--- src/rtl/shrg_pkg.sv ---
// Shared constants and helpers for the parametrised shift register family.
package shrg_pkg;

   localparam logic DIR_LEFT  = 1'b0;
   localparam logic DIR_RIGHT = 1'b1;

   // Counter width able to hold 0..N/S.
   function automatic int shrg_cw(input int n, input int s);
      return $clog2(n / s + 1);
   endfunction

endpackage

--- src/rtl/shrg_step.sv ---
// One shift step: next buffer value and the lane ejected by the step in the
// requested direction. Purely combinational so it can be replicated per channel.
module shrg_step
   import shrg_pkg::*;
#(
   parameter int N = 8,
   parameter int S = 1
) (
   input  logic [N-1:0] buf_cur,
   input  logic [S-1:0] data,
   input  logic         dir,
   input  logic         rot,
   output logic [N-1:0] buf_nxt,
   output logic [S-1:0] ejected
);

   logic [S-1:0] ins;

   always_comb begin
      ejected = buf_cur[N-1:N-S];
      buf_nxt = buf_cur;
      if (dir == DIR_RIGHT) begin
         ejected = buf_cur[S-1:0];
      end
      // Rotate feeds the ejected lane back in at the opposite end.
      ins = rot ? ejected : data;
      if (dir == DIR_RIGHT) begin
         buf_nxt = {ins, buf_cur[N-1:S]};
      end else begin
         buf_nxt = {buf_cur[N-S-1:0], ins};
      end
   end

endmodule

--- src/rtl/shrg_uni.sv ---
// Universal S-bit-lane shift register with step counter, word-complete pulse
// and an output latch that can auto-capture each completed word.
module shrg_uni
   import shrg_pkg::*;
#(
   parameter int N        = 8,
   parameter int S        = 1,
   parameter int AUTO_SET = 1,
   localparam int CW      = shrg_cw(N, S)
) (
   input  logic          clk,
   input  logic          reset,
   input  logic [S-1:0]  data,
   input  logic [N-1:0]  i,
   input  logic          wri,
   input  logic          shift,
   input  logic          dir,
   input  logic          rot,
   input  logic          set,
   output logic [N-1:0]  o,
   output logic [S-1:0]  so,
   output logic [CW-1:0] cnt,
   output logic          done
);

   localparam int            K        = N / S;
   localparam logic [CW-1:0] CNT_LAST = CW'(K - 1);

   if (N < 2 || S < 1 || S >= N || (N % S) != 0) begin : g_param_err
      $error("shrg_uni: need N>=2, 1<=S<N and N divisible by S");
   end

   logic [N-1:0] buf_q;
   logic [N-1:0] buf_nxt;
   logic         step;
   logic         word_done;

   shrg_step #(
      .N(N),
      .S(S)
   ) u_step (
      .buf_cur(buf_q),
      .data   (data),
      .dir    (dir),
      .rot    (rot),
      .buf_nxt(buf_nxt),
      .ejected(so)
   );

   // A load always wins, so a shift only counts as a step without wri.
   assign step      = shift && !wri;
   assign word_done = step && (cnt == CNT_LAST);

   always_ff @(posedge clk or negedge reset) begin
      if (!reset) begin
         buf_q <= '0;
         cnt   <= '0;
         done  <= 1'b0;
      end else begin
         done <= word_done;
         if (wri) begin
            buf_q <= i;
            cnt   <= '0;
         end else if (shift) begin
            buf_q <= buf_nxt;
            cnt   <= word_done ? '0 : CW'(cnt + 1'b1);
         end
      end
   end

   // Auto-capture takes the freshly assembled word; explicit set takes the
   // buffer as it was before this edge.
   always_ff @(posedge clk or negedge reset) begin
      if (!reset) begin
         o <= '0;
      end else if ((AUTO_SET != 0) && word_done) begin
         o <= buf_nxt;
      end else if (set) begin
         o <= buf_q;
      end
   end

endmodule

--- config.mk ---
export PLATFORM = ihp-sg13g2
export DESIGN_NAME = shrg_uni
export DESIGN_NICKNAME = d
export VERILOG_FILES = /design/src/rtl/shrg_pkg.sv /design/src/rtl/shrg_step.sv /design/src/rtl/shrg_uni.sv
export SDC_FILE = /design/constraint.sdc
export NUM_CORES = 1
export LEC_CHECK = 0
export ABC_AREA = 1
export ABC_CLOCK_PERIOD_IN_PS = 1000
export BUFFER_PORTS_ARGS = -buffer_cell sg13g2_buf_2
export CORE_MARGIN = 20
export CORE_UTILIZATION = 45
export CTS_CLUSTER_DIAMETER = 100
export DETAILED_ROUTE_END_ITERATION = 12
export GPL_ROUTABILITY_DRIVEN = 0
export PLACE_DENSITY = 0.7
export SLEW_MARGIN = 20
export SYNTH_ARGS = -nofsm -noshare
export SYNTH_HDL_FRONTEND = slang
export SYNTH_SLANG_ARGS = --single-unit
--- constraint.sdc ---
create_clock -name clk -period 1 [get_ports clk]
set_input_delay 0.1 -clock clk [delete_from_list [all_inputs] [get_ports clk]]
set_output_delay 0.1 -clock clk [all_outputs]
set_load 0.02 [all_outputs]
==> impl_metrics.env, run 1 <==
export IMPL_antenna_cells=0
export IMPL_cp_start_kind="register"
export IMPL_arrival_ps=990
export IMPL_drc_errors=0
export IMPL_tightestPinTransition_ps=345
export IMPL_rsz0062_at_grt="false"
export IMPL_drt_iter0_drc=55
export IMPL_critPathKind="reg2reg"
export IMPL_ant_nets=0
export IMPL_h_tree_depth=2
export IMPL_min_path_type="in2reg"
export IMPL_clk_pin_slew_ps=70
export IMPL_critPathBufInv=2
export IMPL_yosys_warnings=1
export IMPL_critPathMaxStageDelay_ps=210
export IMPL_final_core_util_pct=58.5
export IMPL_cellPowerDensity_nw_per_um2=775
export IMPL_start_util_pct=48.7
export IMPL_worst_r2r_cell_count=6
export IMPL_dieArea_sq_um=11100
export IMPL_syn_to_final_growth_pct=19.9
export IMPL_report_power_total_w=0.00178
export IMPL_holdPathStages=2
export IMPL_coreArea_sq_um=3920
export IMPL_grtUsagemetal3_pct=8.33
export IMPL_regToRegStartpoint="cnt[0]"
export IMPL_firstDrtPassIters=4
export IMPL_gr_total_overflow=0
export IMPL_metal2_usage_pct=13.9
export IMPL_antenna_found_initial=0
export IMPL_ys_seq_area_share_pct=53.9
export IMPL_synth_top_area_share_pct=53.9
export IMPL_period_share_pct=91.6
export IMPL_final_max_slew_violation_count=0
export IMPL_hold_start="wri"
export IMPL_cp_slowest_cell="dfrbpq_2"
export IMPL_grt_usage_pct=5.36
export IMPL_yosys_top_cells_area="dfrbpq_1 (54%), nand2_1 (11%), nand3_1 (8.1%), o21ai_1 (7.6%), a22oi_1 (4.5%)"
export IMPL_power_leakage_nw=112
export IMPL_grt_pass1_vias=1043
export IMPL_portBuffers=29
export IMPL_finalWirelength_um=3920
export IMPL_synth_cells=126
export IMPL_peakVddDrop_mv=14.2
export IMPL_fin_crit_ps=916
export IMPL_grt_pass1_wl_um=6370
export IMPL_drv_fanout=0
export IMPL_ys_top_cells_by_count="nand2_1 (29), dfrbpq_1 (21), nand3_1 (17), o21ai_1 (16), inv_1 (12)"
export IMPL_gr_usage_metal4_pct=0
export IMPL_path_max_fanout=6
export IMPL_synthDistinctLibCells=17
export IMPL_setup_tns_ps=0
export IMPL_clk_latency_ps=200
export IMPL_ys_ff_latch=21
export IMPL_synth_most_common_cell="nand2_1"
export IMPL_nNetsFinal=185
export IMPL_path_delay_family="simple AND/OR/NAND/NOR gates"
export IMPL_reg2reg_to="o[3]"
export IMPL_grt_max_degree=9
export IMPL_skew_ps=9.04
export IMPL_hold_buffers=0
export IMPL_via_per_inst=5.81
export IMPL_cts_made_buffers=5
export IMPL_clkSinkCount=21
export IMPL_nWellTaps=0
export IMPL_setup_viol=0
export IMPL_routedWlPerCell_um=23.1
export IMPL_synth_ff_type="dfrbpq_1"
export IMPL_holdPathEnd="cnt[0]"
export IMPL_hold_violations=0
export IMPL_cts_tree="built"
export IMPL_cts_root_buffer="buf_2"
export IMPL_endpoint_kind="register"
export IMPL_worstPathRequired_ps=1080
export IMPL_vias=987
export IMPL_top_usage_layer="Metal2"
export IMPL_path_cells="nand3_1, nor3_2, buf_8, buf_1, nand2b_1, nand3_1"
export IMPL_die_w_um=105
export IMPL_synth_area_sq_um=1910
export IMPL_rows=16
export IMPL_status="finished clean"
export IMPL_clock_path_buffers=2
export IMPL_drive_gt1_share_pct=24.7
export IMPL_pin_count=30
export IMPL_dp_hpwl_um=3180
export IMPL_syn_nets=142
export IMPL_path_common_cell="nand3_1"
export IMPL_slew_headroom_pct=86.2
export IMPL_yosys_area_top_type="dfrbpq_1"
export IMPL_die_h_um=105
export IMPL_syn_area_per_cell_sq_um=15.2
export IMPL_drv_cap=0
export IMPL_r2r_slack_ps=80
export IMPL_fmax_mhz=1090
==> metrics by stage <==
stage | cell area (sq um) | hold WS (ps) | std cells | setup WS, ps
after floorplan | 1910 | 197 | 126 | 55.2
after global placement | 2200 | 251 | 161 | 98.8
after detailed placement | 2200 | 255 | 161 | 34.7
after CTS | 2260 | 40.3 | 169 | 16.7
after global routing | 2290 | 29.2 | 170 | 1.92
final | 2290 | 44.5 | 170 | 84.3
==> cells by family after synthesis <==
kind of cell           after synthesis  synth area share, %
AOI/OAI and AO/OA                   27                 13.6
buffers and inverters               17                 6.27
DFF                                 21                 53.9
and+or+nand+nor                     61                 26.3
==> repair_timing <==
action	in CTS	in global routing
setup buffers	0	1
hold endpoints to repair	0	0
resized for setup	0	2
setup endpoints to repair	0	8
==> metal layers <==
layer	up-vias	wire (um)
Metal1	526	-
Metal5	-	0
Metal2	442	2080
Metal3	19	1780
Metal4	0	67
==> power breakdown <==
group | internal [W] | switching, W | total [W]
logic | 0.0000961 | 0.000134 | 0.000230
registers | 0.00122 | 0.0000372 | 0.00125
clock network | 0.000109 | 0.000185 | 0.000294
==> final cells by class <==
cell class / count / area [sq um]
repair buffers: 40 / 363
fillers: 227 / 1630
clock inverters: 3 / 16.3
clock buffers: 5 / 45.4
flip-flops and latches: 21 / 1030
multi-input cells: 88 / 762
inverters: 13 / 72.6
==> registers in the layout (all words and copies together), names as in the netlist <==
| register | cells |
|---|---|
| done | 1 |
| cnt | 4 |
| buf_q | 8 |
| o | 8 |
==> how the worst max path moves through the flow <==
stage | start | endpoint | cells after the start
floorplan | cnt[0] | o[0] | 6
global placement | cnt[0] | o[4] | 5
detailed placement | cnt[0] | o[7] | 5
CTS | cnt[0] | o[7] | 5
global route | cnt[0] | o[2] | 6
finish | cnt[0] | o[3] | 6
==> cell usage in the layout, fill, tap and decap left out <==
cell / count
nor3_2: 1
dfrbpq_2: 2
buf_1: 8
buf_2: 36
nor2_1: 4
a21oi_1: 3
nor2_2: 1
nor3_1: 1
o21ai_1: 16
nand2b_1: 7
nand2_1: 29
inv_1: 15
a22oi_1: 8
nand3_1: 17
or2_1: 1
inv_2: 1
buf_8: 1
dfrbpq_1: 19
==> worst register-to-register path, stage by stage, from the launching register on <==
cell and delay, ps:
dfrbpq_2 210, nand3_1 120, nor3_2 130, buf_8 110
buf_1 110, nand2b_1 70, nand3_1 50
Power figures use the tool's default switching activity.
==> run 2, diff against run 1 <==
- ABC_CLOCK_PERIOD_IN_PS: 1000 -> 950
- GPL_TIMING_DRIVEN: unset -> 0
- clock period: 1 -> 0.95 ns (I/O delays scaled with it)
==> impl_metrics.env, run 2 (synthesis gave the netlist of run 1 again) <==
export IMPL_status="finished with violations"
export IMPL_hold_violations=0
export IMPL_vias=1047
export IMPL_dieArea_sq_um=11100
export IMPL_antenna_found_initial=0
export IMPL_power_share_switching_pct=20.7
export IMPL_dp_slack_ps=-161
export IMPL_gr_total_overflow=0
export IMPL_coreArea_sq_um=3920
export IMPL_cts_tree="built"
export IMPL_multiInputGateArea_sq_um=773
export IMPL_final_cells=176
export IMPL_h_tree_depth=2
export IMPL_worstPathRequired_ps=1040
export IMPL_endpoint_kind="register"
export IMPL_die_h_um=105
export IMPL_period_share_pct=102
export IMPL_portBuffers=28
export IMPL_path_max_fanout=8
export IMPL_pwr_share_comb_pct=13.2
export IMPL_firstDrtPassIters=4
export IMPL_p_int_w=0.00150
export IMPL_final_max_slew_violation_count=0
export IMPL_fillers=241
export IMPL_nNetsFinal=191
export IMPL_critPathKind="reg2reg"
export IMPL_top_regs="buf_q (8), o (8), cnt (4)"
export IMPL_grt_pass1_vias=1048
export IMPL_drc_errors=0
export IMPL_dp_hpwl_um=3230
export IMPL_critPathMaxStageDelay_ps=220
export IMPL_drv_fanout=0
export IMPL_fmax_mhz=1030
export IMPL_pin_count=30
export IMPL_grt_usage_pct=5.58
export IMPL_dp_cells=161
export IMPL_arrival_ps=1060
export IMPL_rsz0062_at_grt="true"
export IMPL_ant_nets=0
export IMPL_cellPowerDensity_nw_per_um2=795
export IMPL_fin_crit_ps=972
export IMPL_grt_max_degree=9
export IMPL_clkSinkCount=21
export IMPL_die_w_um=105
export IMPL_drt_iter0_drc=65
export IMPL_start_util_pct=48.7
export IMPL_grt_pass1_wl_um=6490
export IMPL_via_per_inst=5.95
export IMPL_final_common_cell="buf_2"
export IMPL_setup_slack_ps=-22.1
export IMPL_clk_latency_ps=200
export IMPL_cts_root_buffer="buf_2"
export IMPL_setup_viol=6
export IMPL_slew_headroom_pct=87.4
export IMPL_power_switching_w=0.000390
export IMPL_min_path_type="in2reg"
export IMPL_power_frac_seq_pct=69.9
export IMPL_setup_tns_ps=-52.7
export IMPL_cp_start_kind="register"
export IMPL_peakVddDrop_mv=13.3
export IMPL_layout_common_cells="buf_2 (35), nand2_1 (26), dfrbpq_1 (19)"
export IMPL_clk_pin_slew_ps=70
export IMPL_clock_path_buffers=2
export IMPL_skew_ps=9.14
export IMPL_rows=16
export IMPL_syn_to_final_growth_pct=24.4
export IMPL_p_clk_share_pct=16.8
export IMPL_cts_made_buffers=5
export IMPL_finalWirelength_um=4220
export IMPL_violations="setup timing"
export IMPL_antenna_cells=0
export IMPL_cp_slowest_cell="dfrbpq_2"
export IMPL_nWellTaps=0
export IMPL_drive_gt1_share_pct=26.1
export IMPL_hold_buffers=0
export IMPL_regArea_sq_um=1030
export IMPL_drv_cap=0
export IMPL_routedWlPerCell_um=24.0
export IMPL_r2r_slack_ps=-20
export IMPL_path_cells="nand3_1, nor3_2, buf_2, nor2_2, a21oi_1, nand2_1"
export IMPL_power_leakage_nw=106
export IMPL_tightestPinTransition_ps=316
==> run 2: power groups by stage <==
stage                     registers [W]  logic [W]  clock network (W)
after CTS                       0.00132   0.000246           0.000318
after floorplan                 0.00136   0.000111                  0
after detailed placement        0.00134   0.000243                  0
after global routing            0.00133   0.000276           0.000352
after global placement          0.00133   0.000232                  0
final                           0.00132   0.000250           0.000318
==> run 2: layer usage <==
| layer | GRT usage [%] | share of wire (%) | wire length (um) | up-vias |
|---|---|---|---|---|
| Metal5 | 0 | 0 | 0 | - |
| Metal4 | 0 | 2.4 | 102 | 0 |
| Metal3 | 8.53 | 44 | 1870 | 19 |
| Metal2 | 14.6 | 53 | 2250 | 492 |
| Metal1 | - | - | - | 536 |
==> run 2: area by class of cell <==
type / count / share of cell area, %
buffer: 4 / 1.98
clock buffer: 5 / 1.91
clock inverter: 3 / 0.687
inverter: 13 / 3.05
multi-input combinational: 88 / 32.5
sequential: 21 / 43.4
timing repair buffer: 42 / 16.4
==> run 2: stage by stage <==
step | hold slack, ps | utilization [%] | total power, W | area, sq um
finish | 101 | 60.6 | 0.00189 | 2380
global route | 83.4 | 60.6 | 0.00196 | 2380
CTS | 94.4 | 59.5 | 0.00188 | 2330
detailed placement | 285 | 56.5 | 0.00158 | 2220
global placement | 276 | 55.2 | 0.00157 | 2160
floorplan | 192 | - | 0.00147 | 1910
==> run 2: final timing paths <==
kind / startpoint / end / depth (start not counted)
hold reg to reg: cnt[3] / cnt[3] / 2
max in group asynchronous: reset / o[0] / 3
setup / recovery: cnt[0] / o[7] / 6
hold / removal: i[5] / buf_q[5] / 3
setup reg to reg: cnt[0] / o[7] / 6
min in group asynchronous: reset / o[5] / 2
==> run 2: worst max-delay path: cells and delay by family, from the launching register on <==
family,cells,cell delay (ps)
flops,1,220
simple gates,4,420
compound gates,1,90
buf+inv,1,130
==> run 2: what timing repair did <==
action                     CTS  global route
hold endpoints to repair     0             0
setup endpoints to repair    8            10
gates resized for setup      4             5
setup buffers                6             4
pin swaps                    2             9
==> run 3, diff against run 2 <==
- CORE_UTILIZATION: 45 -> 30
- PLACE_DENSITY: 0.7 -> unset
==> impl_metrics.env, run 3 (synthesis gave the netlist of run 1 again) <==
export IMPL_finalInstanceArea_sq_um=2410
export IMPL_hold_buffers=0
export IMPL_portBuffers=28
export IMPL_ant_nets=0
export IMPL_critPathKind="reg2reg"
export IMPL_slew_headroom_pct=87.0
export IMPL_clk_pin_slew_ps=40
export IMPL_skew_ps=4.19
export IMPL_die_h_um=120
export IMPL_cellPowerDensity_nw_per_um2=822
export IMPL_grt_pass1_wl_um=6430
export IMPL_setup_tns_ps=0
export IMPL_power_share_switching_pct=19.6
export IMPL_grt_usage_pct=4.16
export IMPL_clkSinkCount=21
export IMPL_fin_hold_ws_ps=118
export IMPL_p_int_w=0.00160
export IMPL_drv_fanout=0
export IMPL_nNetsFinal=193
export IMPL_fmax_mhz=1110
export IMPL_tightestPinTransition_ps=325
export IMPL_pin_count=30
export IMPL_antenna_found_initial=0
export IMPL_power_switching_w=0.000388
export IMPL_syn_to_final_growth_pct=26.3
export IMPL_gr_total_overflow=0
export IMPL_rows=20
export IMPL_setup_viol=0
export IMPL_drc_errors=0
export IMPL_dieArea_sq_um=14400
export IMPL_worstPathRequired_ps=1010
export IMPL_drv_cap=0
export IMPL_antenna_cells=0
export IMPL_peakVddDrop_mv=4.70
export IMPL_top_regs="buf_q (8), o (8), cnt (4)"
export IMPL_power_leakage_nw=230
export IMPL_final_cells=178
export IMPL_gr_usage_metal4_pct=0
export IMPL_cp_start_kind="register"
export IMPL_start_util_pct=31.9
export IMPL_drive_gt1_share_pct=24.7
export IMPL_final_max_slew_violation_count=0
export IMPL_critPathBufInv=1
export IMPL_cp_slowest_cell="dfrbpq_2"
export IMPL_min_path_type="in2reg"
export IMPL_clock_path_buffers=2
export IMPL_dp_cells=161
export IMPL_path_cells="nand3_1, nor3_2, buf_2, nor2_2, nand2_1, nand3_1"
export IMPL_grtUsagemetal3_pct=7.39
export IMPL_cts_root_buffer="buf_4"
export IMPL_cts_tree="built"
export IMPL_pwr_share_comb_pct=12.8
export IMPL_path_max_fanout=8
export IMPL_coreArea_sq_um=5990
export IMPL_power_frac_seq_pct=66.8
export IMPL_arrival_ps=960
export IMPL_top_usage_layer="Metal2"
export IMPL_firstDrtPassIters=4
export IMPL_routedWlPerCell_um=23.8
export IMPL_grt_max_degree=9
export IMPL_vias=1040
export IMPL_via_per_inst=5.84
export IMPL_drt_iter0_drc=64
export IMPL_die_w_um=120
export IMPL_endpoint_kind="register"
export IMPL_path_common_cell="nand3_1"
export IMPL_p_clk_share_pct=20.4
export IMPL_period_share_pct=94.5
export IMPL_layout_common_cells="buf_2 (30), nand2_1 (29), dfrbpq_1 (19)"
export IMPL_rsz0062_at_grt="true"
export IMPL_path_delay_family="simple AND/OR/NAND/NOR gates"
export IMPL_fin_crit_ps=898
export IMPL_critPathMaxStageDelay_ps=200
export IMPL_status="finished clean"
export IMPL_h_tree_depth=2
export IMPL_final_common_cell="buf_2"
export IMPL_finalWirelength_um=4240
export IMPL_hold_violations=0
export IMPL_grt_pass1_vias=1067
export IMPL_metal2_usage_pct=9.48
export IMPL_cts_made_buffers=5
export IMPL_place_area_sq_um=2220
export IMPL_clk_latency_ps=190
export IMPL_dp_hpwl_um=3270
export IMPL_nWellTaps=0
==> run 3: metal layers <==
metal   up-vias  routed length [um]
Metal1      543                   -
Metal2      459                1990
Metal3       36                2100
Metal4        2                 145
Metal5        -                   6
==> run 3: timing repair <==
item                                    in CTS  in global routing
gates resized for setup                      4                  4
hold endpoints to repair                     0                  0
pin swaps                                    2                  3
endpoints found under the setup margin       8                  8
setup buffers                                4                  5
cloned                                       0                  0
==> run 3: cell type report <==
class,count,area (sq um)
clock inverters,3,16.3
repair buffers,44,405
flip-flops and latches,21,1030
inverters,13,72.6
multi-input cells,88,767
fillers,408,3570
plain buffers,4,47.2
clock buffers,5,72.6
==> run 3: worst paths after layout <==
path	start	to	slack, ps	cells past startpoint
max	cnt[0]	o[6]	50	6
min	i[0]	buf_q[0]	120	3
max reg2reg	cnt[0]	o[6]	50	6
min reg2reg	cnt[3]	cnt[3]	290	2
max in group asynchronous	reset	o[0]	330	3
min in group asynchronous	reset	o[7]	310	2
==> run 3: per-stage QoR <==
stage	worst slack, ps	utilization (%)	power, W
global route	-47.7	40.3	0.00206
finish	52.2	40.3	0.00198
global placement	-4.05	36.2	0.00157
CTS	5.12	39.2	0.00199
detailed placement	-176	37.0	0.00158
floorplan	5.20	-	0.00147
==> run 3: worst min-delay path: cells and delay by family <==
kind,cells,cell delay (ps)
compound gates,1,60
simple gates,1,40
buf+inv,1,50
==> run 3: power groups by stage <==
stage / Clock (W) / Combinational, W / Sequential (W)
after floorplan: 0 / 0.000111 / 0.00136
after global placement: 0 / 0.000234 / 0.00134
after detailed placement: 0 / 0.000245 / 0.00134
after CTS: 0.000416 / 0.000249 / 0.00133
after global routing: 0.000448 / 0.000281 / 0.00133
final: 0.000406 / 0.000254 / 0.00133
